## src/rtl/loop_stack_unit_pkg.sv

```systemverilog
// Shared definitions for the loop stack unit: state encoding, default
// geometry and a small decode helper.
package loop_stack_unit_pkg;

    localparam int DEF_PC_W   = 16;
    localparam int DEF_DEPTH  = 16;
    localparam int DEF_NEST_W = 8;

    typedef enum logic [1:0] {
        RUN   = 2'd0,
        SKIP  = 2'd1,
        FAULT = 2'd2
    } loop_state_t;

    // An instruction cannot be both brackets; treat that as a decode fault.
    function automatic logic bracket_conflict(input logic is_open, input logic is_close);
        return is_open & is_close;
    endfunction

endpackage

```

## src/rtl/loop_stack_unit_pc_lifo.sv

```systemverilog
// Return-address LIFO. Plain storage with occupancy count.
// Callers must not push when full or pop when empty.
module pc_lifo #(
    parameter int PC_W  = 16,
    parameter int DEPTH = 16
) (
    input  logic                       clk,
    input  logic                       reset,
    input  logic                       flush,
    input  logic                       push,
    input  logic                       pop,
    input  logic [PC_W-1:0]            push_data,
    output logic [PC_W-1:0]            top,
    output logic [$clog2(DEPTH+1)-1:0] count
);
    localparam int CW = $clog2(DEPTH + 1);
    localparam int AW = (DEPTH > 1) ? $clog2(DEPTH) : 1;

    logic [PC_W-1:0] mem_r [DEPTH];
    logic [CW-1:0]   count_r;
    logic [CW-1:0]   top_idx_s;
    logic            full_s;
    logic            write_s;

    assign full_s    = (count_r == CW'(DEPTH));
    assign write_s   = push & ~flush & ~full_s;
    assign top_idx_s = count_r - CW'(1);
    assign count     = count_r;

    // Occupancy counter; flush empties the stack in one edge.
    always_ff @(posedge clk or posedge reset) begin
        if (reset) begin
            count_r <= {CW{1'b0}};
        end else if (flush) begin
            count_r <= {CW{1'b0}};
        end else if (write_s) begin
            count_r <= count_r + CW'(1);
        end else if (pop && (count_r != {CW{1'b0}})) begin
            count_r <= count_r - CW'(1);
        end
    end

    // Storage array; contents above count are never read, so no reset.
    always_ff @(posedge clk) begin
        if (write_s) begin
            mem_r[count_r[AW-1:0]] <= push_data;
        end
    end

    // Top-of-stack read; an empty stack reads as zero.
    always_comb begin
        top = {PC_W{1'b0}};
        if (count_r != {CW{1'b0}}) begin
            top = mem_r[top_idx_s[AW-1:0]];
        end else begin
            top = {PC_W{1'b0}};
        end
    end

endmodule

```

## src/rtl/loop_stack_unit.sv

```systemverilog
// Bracket-loop control: tracks open loops on a return stack, redirects
// fetch on a taken ']', and squashes the body of a skipped loop.
module loop_stack_unit
    import loop_stack_unit_pkg::*;
#(
    parameter int PC_W   = DEF_PC_W,
    parameter int DEPTH  = DEF_DEPTH,
    parameter int NEST_W = DEF_NEST_W
) (
    input  logic                       clk,
    input  logic                       reset,
    input  logic                       instr_valid,
    input  logic                       is_open,
    input  logic                       is_close,
    input  logic [PC_W-1:0]            pc,
    input  logic                       acc_zero,
    input  logic                       clear,
    output logic                       pc_load,
    output logic [PC_W-1:0]            pc_target,
    output logic                       squash,
    output logic [$clog2(DEPTH+1)-1:0] depth,
    output logic                       fault
);
    localparam int CW = $clog2(DEPTH + 1);

    loop_state_t       state_r;
    loop_state_t       state_nxt_s;
    logic [NEST_W-1:0] nest_r;
    logic [NEST_W-1:0] nest_nxt_s;
    logic              push_s;
    logic              pop_s;
    logic [PC_W-1:0]   top_s;
    logic [CW-1:0]     count_s;
    logic              full_s;
    logic              empty_s;
    logic              nest_max_s;

    assign full_s     = (count_s == CW'(DEPTH));
    assign empty_s    = (count_s == {CW{1'b0}});
    assign nest_max_s = (nest_r == {NEST_W{1'b1}});
    assign depth      = count_s;
    assign fault      = (state_r == FAULT);

    pc_lifo #(
        .PC_W  (PC_W),
        .DEPTH (DEPTH)
    ) u_pc_lifo (
        .clk       (clk),
        .reset     (reset),
        .flush     (clear),
        .push      (push_s),
        .pop       (pop_s),
        .push_data (pc),
        .top       (top_s),
        .count     (count_s)
    );

    // State and skip-nesting registers.
    always_ff @(posedge clk or posedge reset) begin
        if (reset) begin
            state_r <= RUN;
            nest_r  <= {NEST_W{1'b0}};
        end else begin
            state_r <= state_nxt_s;
            nest_r  <= nest_nxt_s;
        end
    end

    // Next-state, nesting and stack control decode.
    always_comb begin
        state_nxt_s = state_r;
        nest_nxt_s  = nest_r;
        push_s      = 1'b0;
        pop_s       = 1'b0;
        if (clear) begin
            state_nxt_s = RUN;
            nest_nxt_s  = {NEST_W{1'b0}};
        end else if (instr_valid) begin
            case (state_r)
                RUN: begin
                    if (bracket_conflict(is_open, is_close)) begin
                        state_nxt_s = FAULT;
                    end else if (is_open) begin
                        if (acc_zero) begin
                            state_nxt_s = SKIP;
                            nest_nxt_s  = {NEST_W{1'b0}};
                        end else if (full_s) begin
                            state_nxt_s = FAULT;
                        end else begin
                            push_s = 1'b1;
                        end
                    end else if (is_close) begin
                        if (empty_s) begin
                            state_nxt_s = FAULT;
                        end else if (acc_zero) begin
                            pop_s = 1'b1;
                        end else begin
                            pop_s = 1'b0;
                        end
                    end else begin
                        state_nxt_s = RUN;
                    end
                end
                SKIP: begin
                    if (bracket_conflict(is_open, is_close)) begin
                        state_nxt_s = FAULT;
                    end else if (is_open) begin
                        if (nest_max_s) begin
                            state_nxt_s = FAULT;
                        end else begin
                            nest_nxt_s = nest_r + NEST_W'(1);
                        end
                    end else if (is_close) begin
                        if (nest_r == {NEST_W{1'b0}}) begin
                            state_nxt_s = RUN;
                        end else begin
                            nest_nxt_s = nest_r - NEST_W'(1);
                        end
                    end else begin
                        state_nxt_s = SKIP;
                    end
                end
                FAULT: begin
                    state_nxt_s = FAULT;
                end
                default: begin
                    state_nxt_s = FAULT;
                end
            endcase
        end else begin
            state_nxt_s = state_r;
        end
    end

    // Zero-latency redirect and squash for the presented instruction.
    always_comb begin
        pc_load   = 1'b0;
        pc_target = {PC_W{1'b0}};
        squash    = 1'b0;
        if (reset || clear || !instr_valid) begin
            squash = 1'b0;
        end else begin
            case (state_r)
                RUN: begin
                    if (bracket_conflict(is_open, is_close)) begin
                        squash = 1'b1;
                    end else if (is_open) begin
                        squash = acc_zero | full_s;
                    end else if (is_close) begin
                        if (empty_s) begin
                            squash = 1'b1;
                        end else if (!acc_zero) begin
                            pc_load   = 1'b1;
                            pc_target = top_s + PC_W'(1);
                        end else begin
                            squash = 1'b0;
                        end
                    end else begin
                        squash = 1'b0;
                    end
                end
                SKIP: begin
                    squash = 1'b1;
                end
                FAULT: begin
                    squash = 1'b1;
                end
                default: begin
                    squash = 1'b1;
                end
            endcase
        end
    end

endmodule

```

## config.mk

```make
export PLATFORM = ihp-sg13g2
export DESIGN_NAME = loop_stack_unit
export DESIGN_NICKNAME = d
export VERILOG_FILES = /design/src/rtl/loop_stack_unit_pkg.sv /design/src/rtl/loop_stack_unit_pc_lifo.sv /design/src/rtl/loop_stack_unit.sv
export SDC_FILE = /design/constraint.sdc
export NUM_CORES = 1
export LEC_CHECK = 0
export ABC_AREA = 1
export BUFFER_PORTS_ARGS = -buffer_cell sg13g2_buf_2
export CORE_MARGIN = 24
export CORE_UTILIZATION = 45
export CTS_BUF_LIST = sg13g2_buf_8 sg13g2_buf_16
export DETAILED_ROUTE_END_ITERATION = 10
export GPL_TIMING_DRIVEN = 0
export PLACE_DENSITY = 0.65
export SLEW_MARGIN = 30
export SYNTH_ARGS = -nofsm -noshare
export SYNTH_HDL_FRONTEND = slang
export SYNTH_SLANG_ARGS = --single-unit
```

## constraint.sdc

```tcl
create_clock -name clk -period 2.9 [get_ports clk]
set_input_delay 0.58 -clock clk [delete_from_list [all_inputs] [get_ports clk]]
set_output_delay 0.58 -clock clk [all_outputs]
set_load 0.01 [all_outputs]
```

Word level (Yosys, flattened, before mapping). Memories as Yosys holds them, arrays and structs flattened. Cells that the tools add are included.

Latch bits: 0. Memory bits (read-only): 0. Output and inout port bits: 24. Memories: 1. Memory bits (writable): 256. Input bits: 23. Word-level logic and storage cells: 109. Flip-flop bits (word level): 15.

Memory list: u_pc_lifo.mem_r (depth 16, width 16, rd ports 1, clocked after memory_dff 0, wr ports 1, RTL line loop_stack_unit_pc_lifo.sv:19) `logic [PC_W-1:0] mem_r [DEPTH];`.

Reductions and logical operators: 13. Multiply operators: 0. Divide/modulo/power cells: 0. $add $sub $neg: 5. Bitwise gates (word level): 6. Shifts and indexed selects: 0. Muxes and demuxes: 66. Equality and inequality tests: 15. Order comparisons: 0.

Operators by type and width (count): 16-bit two-way mux (8); 8-bit two-way mux (10); 1-bit two-way mux (30); 2-bit two-way mux (13); 16-bit by 1-bit adder with 16-bit output (second input constant) (1); 8-bit case mux with 2 select lines (1); 5-bit two-way mux (3); 3-bit != test (second input constant) (4); 4-bit != test (second input constant) (3); 6-bit != test (second input constant) (2); 9-bit AND reduction (1); 8-bit by 1-bit adder with 8-bit output (second input constant) (1); 8-bit == test (second input constant) (1); 8-bit logical NOT (1); 8-bit by 1-bit subtractor with 8-bit output (second input constant) (1); 6-bit by 5-bit != test with 1-bit output (second input constant) (1); 3-bit nonzero test (2); 5-bit by 1-bit adder with 5-bit output (second input constant) (1); 5-bit == test (second input constant) (1); 5-bit logical NOT (1); 5-bit != test (second input constant) (1); 5-bit AND reduction (1); 5-bit nonzero test (1); 5-bit by 1-bit subtractor with 5-bit output (second input constant) (1); other kinds (11) (15).

Logic depth before layout (Yosys ltp). Gate-level depths: netlist of the first run.

Depth after elaboration: 12. Depth in mapped cells: 17.

Hierarchy. From an unflattened synthesis of the first run, not the netlist that was laid out.

Cells, all modules: 1445. Area, all modules: 24285.7 um^2.

Modules (own cells, without submodules): pc_lifo (instances 1, area an instance 22181.1 um^2, cells each 1246, seq. area each 12786.1 um^2); loop_stack_unit (instances 1, area an instance 2104.6 um^2, cells each 199, seq. area each 489.9 um^2).

Worst setup path after synthesis of the first run. OpenSTA, ideal clock, no wires.

Path type: flip-flop to output port. Start: register u_pc_lifo.count_r[0], in the netlist u_pc_lifo.count[0]. End: output pc_target[15]. Cell stages (with the launch flop): 15. Buffers on the path: 4. Arrival: 1906 ps. Slack: 414 ps. Path through: dfrbpq_1 -> buf_8 -> nor2_2 -> xnor2_1 -> buf_1 -> buf_1 -> buf_1 -> nand3_1 -> nand3_1 -> nand2_1 -> nand4_1 -> nor3_2 -> nand3_1 -> nand2_1 -> nor2b_1.

Longest elaborated chain between the ends: 11.

Ends and longest elaborated chain: from (decl) (RTL line loop_stack_unit_pc_lifo.sv:20) `logic [CW-1:0] count_r;`; from (signal assigned) (RTL line loop_stack_unit_pc_lifo.sv:33) `count_r <= {CW{1'b0}};`; from (signal assigned) (RTL line loop_stack_unit_pc_lifo.sv:35) `count_r <= {CW{1'b0}};`; from (signal assigned) (RTL line loop_stack_unit_pc_lifo.sv:37) `count_r <= count_r + CW'(1);`; 5-bit by 1-bit subtractor with 5-bit output (RTL line loop_stack_unit_pc_lifo.sv:27) `assign top_idx_s = count_r - CW'(1);`; memory read 16 x 16 bit; 16-bit two-way mux (RTL line loop_stack_unit_pc_lifo.sv:53) `if (count_r != {CW{1'b0}}) begin`; 16-bit by 1-bit adder with 16-bit output (RTL line loop_stack_unit.sv:154) `pc_target = top_s + PC_W'(1);`; 16-bit two-way mux (RTL line loop_stack_unit.sv:152) `end else if (!acc_zero) begin`; 16-bit two-way mux * (RTL line loop_stack_unit.sv:150) `if (empty_s) begin`; 16-bit two-way mux * (RTL line loop_stack_unit.sv:149) `end else if (is_close) begin`; 16-bit two-way mux * (RTL line loop_stack_unit.sv:147) `end else if (is_open) begin`; 16-bit two-way mux * (RTL line loop_stack_unit.sv:145) `if (bracket_conflict(is_open, is_close)) begin`; 16-bit two-way mux * (RTL line loop_stack_unit.sv:143) `case (state_r)`; 16-bit two-way mux * (RTL line loop_stack_unit.sv:140) `if (reset || clear || !instr_valid) begin`; to (decl) (RTL line loop_stack_unit.sv:19) `output logic [PC_W-1:0] pc_target,`.

Every way passes the cells marked *; elsewhere a longest branch is shown, timed or not.

Worst setup path after layout of the first run. Ends and elaborated chain as after synthesis.

==> results of run 1 <==
[worst max path at each step]
stage	endpoint	slack, ns	depth (start not counted)
6_report	pc_target[15]	-0.35	20
5_1_grt	pc_target[15]	-0.50	20
4_1_cts	pc_target[15]	-0.27	20
3_5_place_dp	pc_target[15]	-1.79	22
3_3_place_gp	pc_target[14]	-1.15	9
2_1_floorplan	pc_target[15]	0.41	14
[area by class of cell]
class / instances / area (um2)
inverter: 64 / 392
buffer: 108 / 1280
multi-input combinational: 986 / 8770
tie: 256 / 1860
timing repair buffer: 218 / 2580
clock inverter: 1 / 5.44
fill: 2645 / 20200
sequential: 271 / 13300
clock buffer: 49 / 2030
[logic make-up after synthesis]
| logic type | Yosys count | share of synthesized area [%] |
|---|---|---|
| DFF | 271 | 57.5 |
| buffers and inverters | 173 | 5.19 |
| other | 1 | 0.0314 |
| and+or+nand+nor | 540 | 18.4 |
| AOI/OAI and AO/OA | 434 | 18.1 |
| xor gates and xnor gates | 12 | 0.755 |
[registers in the layout (all words and copies together), names as in the netlist]
name / count
u_pc_lifo.mem_r: 256
nest_r: 8
u_pc_lifo.count: 5
state_r: 2
[cell usage after synthesis]
cell and count:
a21oi_2 1, inv_4 1, buf_2 15, o21ai_1 285, nand3_1 89, nor2b_1 11, nand2_1 358, nor3_2 2
buf_4 1, buf_8 1, nand4_1 15, tiehi 1, xnor2_1 9, a21oi_1 26, nor4_1 3, dfrbpq_1 271
a221oi_1 1, a22oi_1 117, and2_1 3, nor2_2 1, inv_1 62, xor2_1 3, nor2_1 29, or3_1 2
nand2b_1 6, a21o_1 4, inv_2 1, nor3_1 20, buf_1 92, and3_1 1
[worst min-delay path: stages (launching register included)]
cell	delay [ns]
dfrbpq_1	0.17
nand2_1	0.04
o21ai_1	0.04
[routing by layer]
layer	global-route usage [%]	vias up	wire, um
Metal5	0	-	130
Metal4	0.932	10	5170
Metal3	16.2	542	26500
Metal2	25.6	5653	30100
Metal1	-	5939	-
[where the power goes]
group	switching (mW)	internal [mW]
Sequential	0.0604	5.28
Clock	1.15	2.22
Combinational	0.817	0.610
Total	2.02	8.11
[stage by stage]
step	utilization, %	TNS [ns]
floorplan	-	0
global placement	50.3	-10.73
detailed placement	51.9	-185.39
CTS	59.4	-1.25
global route	59.9	-3.72
finish	59.9	-2.03
[timing repair]
action,CTS,global route
endpoints found under the setup margin,245,13
resized for setup,225,22
gates cloned,0,0
pin swaps,29,15
setup buffers,61,12
endpoints found under the hold margin,0,0
==> metrics.txt, run 1 <==
Tightest Pin Transition 0.294 ns; Worst Setup Start Kind register; Synth Cell Area 23100 um2; Post-Place Setup Slack -1.79 ns; unrepaired setup endpoints after global routing true; critical path's slowest cell dfrbpq_2; clk slew on worst S/H paths ~0.03 ns; io pins between 40 and 50; clock tree buffer depth 3; clock tree root driver cell buf_8; Hold Path Cell Cnt 2; Largest delay share family, worst path buffers and inverters; clock skew roughly 0.0084 ns; syn_area_per_cell 16.1 um2; fin crit period 3.25 ns; Final Hold Violating Endpoints 0; die area 75400 um2; initial antenna violation count 0; reg2reg setup slack approximately 0.54 ns; Final setup viols 10; Tap Cells 0; cells on worst reg2reg path 18; Ys Warns 1; CP required about 2.3 ns; crit path max fanout 8; later-pin clock latency in the skew report 0.31 ns; finished layout cell area slightly above 30000 um2; largest net degree at the start of global routing 9; outcome finished with violations; sequential-to-total area share from yosys stat approximately 58%; crit end category output port; clock sinks 271; Critical Path Source u_pc_lifo.count[0]$_DFFE_PP0P_; max-cap check violation count 0; initial drt markers 950; Worst EP arrival 2.67 ns; FMAX 308 MHz; Synth area leader dfrbpq_1; Cells after Synth approximately 1400; CTS H-tree lvls 3; WS Path Type register to output port; Max VDD drop 15.1 mV; vias in the first global route between 10000 and 15000; CTS tree done; hold wc startpoint u_pc_lifo.mem_r[13][2]$_DFFE_PP_; count of input and output buffers 44; most frequent cells in the layout 348 x nand2_1, 285 x o21ai_1, 269 x dfrbpq_1, 256 x tiehi, 194 x buf_1; WL/cell around 32 um; Largest stage delay, worst path 0.20 ns; Synth Register Bits roughly 270; failing checks setup timing; drt drc 0; die span in y 275 um; Initial Utilization 45.8%; max-fanout violation count 0; Slew HR about nine tenths; worst min path class register to register; worst setup margin -0.347 ns; Fin Hold WS 0.284 ns; layout cell share with drive strength beyond 1 a little under an eighth; GRT Total Usage 10.4%; CTS Hold Bufs 0; Area Overhead vs Synth 30.8%; CTS Buf Count 43; DRT antenna net count 0; via count 12100; gpl congestion 0.508; DRT Wirelength 61900 um; Core ar. 50400 um2; Leak 1460 nW; grt ovf 0; first-pass GRT wire length 89600 um; Synth top area share between 50 and 60%; drt via density about 6.2; DIE WIDTH 275 um; Most common cell on crit path buf_8; total power after layout 10.1 mW; R2R Path Start u_pc_lifo.count[0]$_DFFE_PP0P_; hpwl dp approximately 48000 um; number of iterations in the first detailed-routing pass 5; post-synthesis cell type count 30; Cell Area, Placed 26100 um2; synth top area cells dfrbpq_1 58%, nand2_1 11%, o21ai_1 11%; final std cells w/o fill 1953; CP bufs+invs 10; Min-Delay Endpoint u_pc_lifo.mem_r[13][2]$_DFFE_PP_; placed cells approximately 1800; fin nets roughly 2000; Slew Viols, Final 0; worst-path cell chain buf_16, nor2_2, xnor2_1, buf_1, buf_2, buf_8, buf_8, buf_8, buf_2, buf_8, nand3_1, nand3_1, nand2_2, nand4_1, nor3_2, buf_8, nand3_1, nand2_1, nor2b_2, buf_2; Power Dens Cells 336 nW/um2; n_diodes 0; cell row count 59; most common cell after layout, fill and taps aside nand2_1; crit share post-route 112%; RR Endpoint u_pc_lifo.mem_r[15][12]$_DFFE_PP_
No activity file was read; power rests on OpenSTA's default activity.
==> run 2: changes to the inputs <==
SETUP_SLACK_MARGIN = 0.4   (was unset)
==> metrics.txt, run 2 (synthesized netlist as in run 1, its figures left out) <==
worst setup margin -0.640 ns; gpl congestion 0.508; hold wc startpoint u_pc_lifo.mem_r[5][11]$_DFFE_PP_; Tap Cells 0; later-pin clock latency in the skew report 0.31 ns; Metal3 Wirelength 26800 um; total power after layout 10.1 mW; Final setup viols 15; max reg flops 256; fin nets between 1500 and 2000; finished layout cell area 30000 um2; CP required 2.32 ns; FMAX between 200 and 300 MHz; setup TNS -6.57 ns; WS Path Type register to output port; Post-Place Setup Slack -1.79 ns; clock sinks 271; CTS Buf Count 43; hpwl dp 47500 um; io pins 47; failing checks setup timing; GRT Total Usage 10.4%; RR Endpoint u_pc_lifo.mem_r[13][7]$_DFFE_PP_; CTS Hold Bufs 0; crit end category output port; initial antenna violation count 0; Core ar. 50400 um2; number of iterations in the first detailed-routing pass 5; CTS tree done; Leak 1460 nW; reg2reg setup slack 0.51 ns; Worst Setup Start Kind register; cell row count just under 60; initial drt markers approximately 940; Fin Hold WS 0.288 ns; Metal2 wire length ~31000 um; clock skew 0.0110 ns; via count 12300; Initial Utilization between 40% and 50%; Power Dens Cells 335 nW/um2; R2R Path Start u_pc_lifo.count[0]$_DFFE_PP0P_; layout cell share with drive strength beyond 1 13.9%; clock tree buffer depth 3; Worst EP arrival 2.96 ns; DIE WIDTH 275 um; drt via density 6.25; Tightest Pin Transition 0.392 ns; Max VDD drop 14.7 mV; WL/cell 31.6 um; DRT Wirelength 62400 um; first-pass GRT wire length 89700 um; die area 75400 um2; Slew Viols, Final 0; Critical Path Source u_pc_lifo.count[0]$_DFFE_PP0P_; cells on worst reg2reg path 19; clock tree root driver cell buf_8; crit share post-route 122%; grt ovf 0; outcome finished with violations; Min-Delay Endpoint u_pc_lifo.mem_r[5][11]$_DFFE_PP_; most common cell after layout, fill and taps aside nand2_1; Hold Path Cell Cnt 2; CTS H-tree lvls 3; die span in y 275 um; fin crit period 3.54 ns; max-cap check violation count 0; most frequent cells in the layout 338 x nand2_1, 285 x o21ai_1, 269 x dfrbpq_1, 256 x tiehi, 180 x buf_1; Cell Area, Placed roughly 26000 um2; largest net degree at the start of global routing 9; unrepaired setup endpoints after global routing true; Top Metal Used Metal5; Slew HR 84.4%; crit path max fanout 4; max-fanout violation count 0; Fill cells between 2000 and 3000; worst min path class register to register; Final Hold Violating Endpoints 0; vias in the first global route 11800; count of input and output buffers 44; Area Overhead vs Synth 29.9%; drt drc 0; DRT antenna net count 0; n_diodes 0; WL Metal4 4840 um; clk slew on worst S/H paths 0.03 ns
run 2: cell count changes in the layout (fill, tap and decap cells not counted), sizes merged:
| cell | before | now |
|---|---|---|
| buf | 375 | 395 |
run 2: worst max-delay path by stage:
stage                    end  slack (ns)  cells past startpoint
2_1_floorplan  pc_target[15]        0.41                     14
3_3_place_gp   pc_target[14]       -1.15                      9
3_5_place_dp   pc_target[15]       -1.79                     22
4_1_cts        pc_target[15]       -0.47                     24
5_1_grt        pc_target[15]       -0.79                     25
6_report       pc_target[15]       -0.64                     25
run 2: what timing repair did:
item                       4_1_cts  5_1_grt
gates resized for setup        185       72
setup buffers                   68       13
pin swaps                       21       16
setup endpoints to repair      245      129
run 2: stage by stage:
stage	util (%)	std cells
2_1_floorplan	-	1686
3_3_place_gp	50.3	1730
3_5_place_dp	51.9	1842
4_1_cts	58.7	1960
5_1_grt	59.5	1973
6_report	59.5	1973
run 2: cell type report:
| cell class | instances | area [um2] | share of cell area (%) |
|---|---|---|---|
| tie cells | 256 | 1860 | 6.19 |
| plain buffers | 109 | 1040 | 3.48 |
| inverters | 64 | 381 | 1.27 |
| clock inverters | 1 | 5.44 | 0.0181 |
| repair buffers | 237 | 2590 | 8.63 |
| multi-input cells | 986 | 8810 | 29.4 |
| clock buffers | 49 | 2030 | 6.76 |
| flip-flops and latches | 271 | 13300 | 44.3 |
run 2: layer usage:
layer | GRT usage (%) | vias up
Metal3 | 16.2 | 586
Metal1 | - | 5978
Metal4 | 0.745 | 9
Metal2 | 25.8 | 5763
Metal5 | 0 | -
run 2: critical path, stage by stage (launching register included):
cell	delay [ns]
dfrbpq_2	0.19
buf_8	0.08
buf_16	0.07
nor2_2	0.09
xnor2_1	0.12
buf_1	0.09
buf_1	0.06
buf_1	0.06
buf_1	0.06
buf_1	0.06
buf_2	0.08
buf_8	0.08
buf_1	0.07
nand2_2	0.04
nand3_1	0.16
a21oi_2	0.13
nand3_1	0.12
nor3_2	0.13
buf_8	0.12
nand4_1	0.18
nor3_2	0.14
buf_8	0.12
nand3_1	0.08
nand2_1	0.05
nor2b_2	0.15
buf_2	0.12
run 2: power breakdown:
part	internal, mW	total (mW)	switching, mW
Combinational	0.527	1.35	0.823
Sequential	5.28	5.34	0.0597
Clock	2.22	3.38	1.15
Total	8.03	10.1	2.03
==> run 3: changes to the inputs <==
BUFFER_PORTS_ARGS = unset   (was -buffer_cell sg13g2_buf_2)
DONT_BUFFER_PORTS = 1   (was unset)
PLACE_DENSITY = 0.64   (was 0.65)
==> metrics.txt, run 3 (synthesized netlist as in run 1, its figures left out) <==
outcome finished with violations; failing checks setup timing; WL/cell 32.7 um; number of iterations in the first detailed-routing pass 5; crit path max fanout 7; gpl congestion 0.509; R2R Path Start u_pc_lifo.count[0]$_DFFE_PP0P_; clock tree root driver cell buf_8; clock sinks 271; Worst Setup Start Kind register; initial antenna violation count 0; first-pass GRT wire length between 90000 and 100000 um; grt ovf 0; Largest delay share family, worst path buffers and inverters; Sw Share 20.2%; CTS H-tree lvls 3; Fill cells 2639; Slew Viols, Final 0; Hold Path Cell Cnt 2; critical path's slowest cell xnor2_1; DIE WIDTH 275 um; drt via density 6.30; Leak between 1000 and 1500 nW; DRT Wirelength 63300 um; Final setup viols 13; Initial Utilization 45.8%; FMAX between 300 and 400 MHz; GRT Total Usage 10.6%; clock skew 0.00834 ns; max-fanout violation count 0; Core ar. 50400 um2; most frequent cells in the layout 342 x nand2_1, 285 x o21ai_1, 269 x dfrbpq_1, 256 x tiehi, 197 x buf_1; Post-Route Utilization between 50% and 60%; vias in the first global route 11800; Pint 8.19 mW; cells on worst reg2reg path 16; WS Path Type register to output port; fin nets a little under 2000; via count 12200; crit end category output port; RR Endpoint u_pc_lifo.mem_r[14][10]$_DFFE_PP_; Max VDD drop 13.9 mV; CTS tree done; die span in y 275 um; cell row count about 60; hpwl dp 47700 um; Final Hold Violating Endpoints 0; die area 75400 um2; Tap Cells 0; Gate power share 15.0%; Min-Delay Endpoint u_pc_lifo.mem_r[4][11]$_DFFE_PP_; power share of the sequential group 52.1%; hold wc startpoint u_pc_lifo.mem_r[4][11]$_DFFE_PP_; Slew HR 87.0%; worst-path cell chain buf_8, buf_16, nor2_2, xnor2_1, buf_2, buf_8, nand3_1, nand3_1, nand2_2, buf_1, buf_2, buf_2, buf_2, buf_1, buf_1, buf_2, buf_2, buf_1, buf_1, buf_1, buf_1, buf_1, a22oi_1, nor3_2; clock tree buffer depth 3; P_sw 2.07 mW; CTS Hold Bufs 0; drt drc 0; unrepaired setup endpoints after global routing true; n_diodes 0; CTS Buf Count 43; Area Overhead vs Synth 30.7%; io pins 47; DRT antenna net count 0; worst min path class register to register; count of input and output buffers 0; Clock power frac 32.9%; fin crit period 3.25 ns; largest net degree at the start of global routing 9; Fin Hold WS 0.286 ns; CP bufs+invs 17; layout cell share with drive strength beyond 1 11.6%; reg2reg setup slack 0.49 ns; setup TNS -3.22 ns; most common cell after layout, fill and taps aside nand2_1; clk slew on worst S/H paths ~0.030 ns; CP required 2.32 ns; max-cap check violation count 0; Power Dens Cells 340 nW/um2; later-pin clock latency in the skew report just over 0.3 ns; Worst EP arrival 2.67 ns; initial drt markers 1021; Largest stage delay, worst path 0.24 ns; max reg flops 256; Most common cell on crit path buf_1; crit share post-route 112%; Tightest Pin Transition 0.327 ns; worst setup margin -0.351 ns
==> run 3: cell types whose count changed in the layout (fill, tap and decap cells not counted), sizes merged <==
| cell | change |
|---|---|
| buf | -37 |
==> run 3: worst max path at each step <==
stage | depth (start not counted) | startpoint | slack (ns) | to
after floorplan | 14 | u_pc_lifo.count[0]$_DFFE_PP0P_ | 0.41 | pc_target[15]
after global placement | 7 | reset | -1.10 | pc_target[14]
after detailed placement | 21 | u_pc_lifo.count[0]$_DFFE_PP0P_ | -1.78 | pc_target[15]
after CTS | 18 | u_pc_lifo.count[0]$_DFFE_PP0P_ | -0.30 | pc_target[15]
after global routing | 18 | u_pc_lifo.count[0]$_DFFE_PP0P_ | -0.57 | pc_target[15]
final | 24 | u_pc_lifo.count[0]$_DFFE_PP0P_ | -0.35 | pc_target[2]
==> run 3: worst min-delay path: stages (launching register included) <==
cell	delay [ns]
dfrbpq_1	0.17
nand2_1	0.04
o21ai_1	0.04
==> run 3: area by class of cell <==
cell class	count	area [um2]	share of cell area [%]
flip-flops and latches	271	13300	44.0
tie cells	256	1860	6.16
multi-input cells	986	8830	29.3
plain buffers	109	1270	4.22
repair buffers	200	2510	8.33
clock buffers	49	2030	6.72
inverters	64	385	1.27
clock inverters	1	5.44	0.0180
==> run 3: stage by stage <==
stage                     total power, mW  std cells  worst slack [ns]  instance area (um2)
final                                10.3       1936            -0.351                30200
after CTS                            10.1       1904            -0.304                29500
after global placement               6.26       1686             -1.10                24900
after detailed placement             6.35       1798             -1.78                25800
after global routing                 10.5       1936            -0.573                30200
after floorplan                      5.93       1686             0.414                24900
==> run 3: per-layer routing <==
layer	share of wire [%]	track usage [%]	wire length, um	vias to the layer above
Metal1	-	-	-	5904
Metal2	49	25.9	31000	5717
Metal5	0.15	0	96	-
Metal4	7.8	0.853	4950	10
Metal3	43	16.8	27200	572
==> run 3: power groups by stage <==
| stage | registers (mW) | logic, mW | clock network, mW |
|---|---|---|---|
| after detailed placement | 5.38 | 0.972 | 0 |
| after global routing | 5.35 | 1.65 | 3.51 |
| after CTS | 5.34 | 1.39 | 3.38 |
| after floorplan | 5.36 | 0.571 | 0 |
| final | 5.34 | 1.54 | 3.37 |
| after global placement | 5.38 | 0.888 | 0 |
==> run 3: what timing repair did <==
action,in CTS,in global routing
endpoints found under the setup margin,245,90
pin swaps,24,24
setup buffers,56,32
gates cloned,0,0
resized for setup,215,72
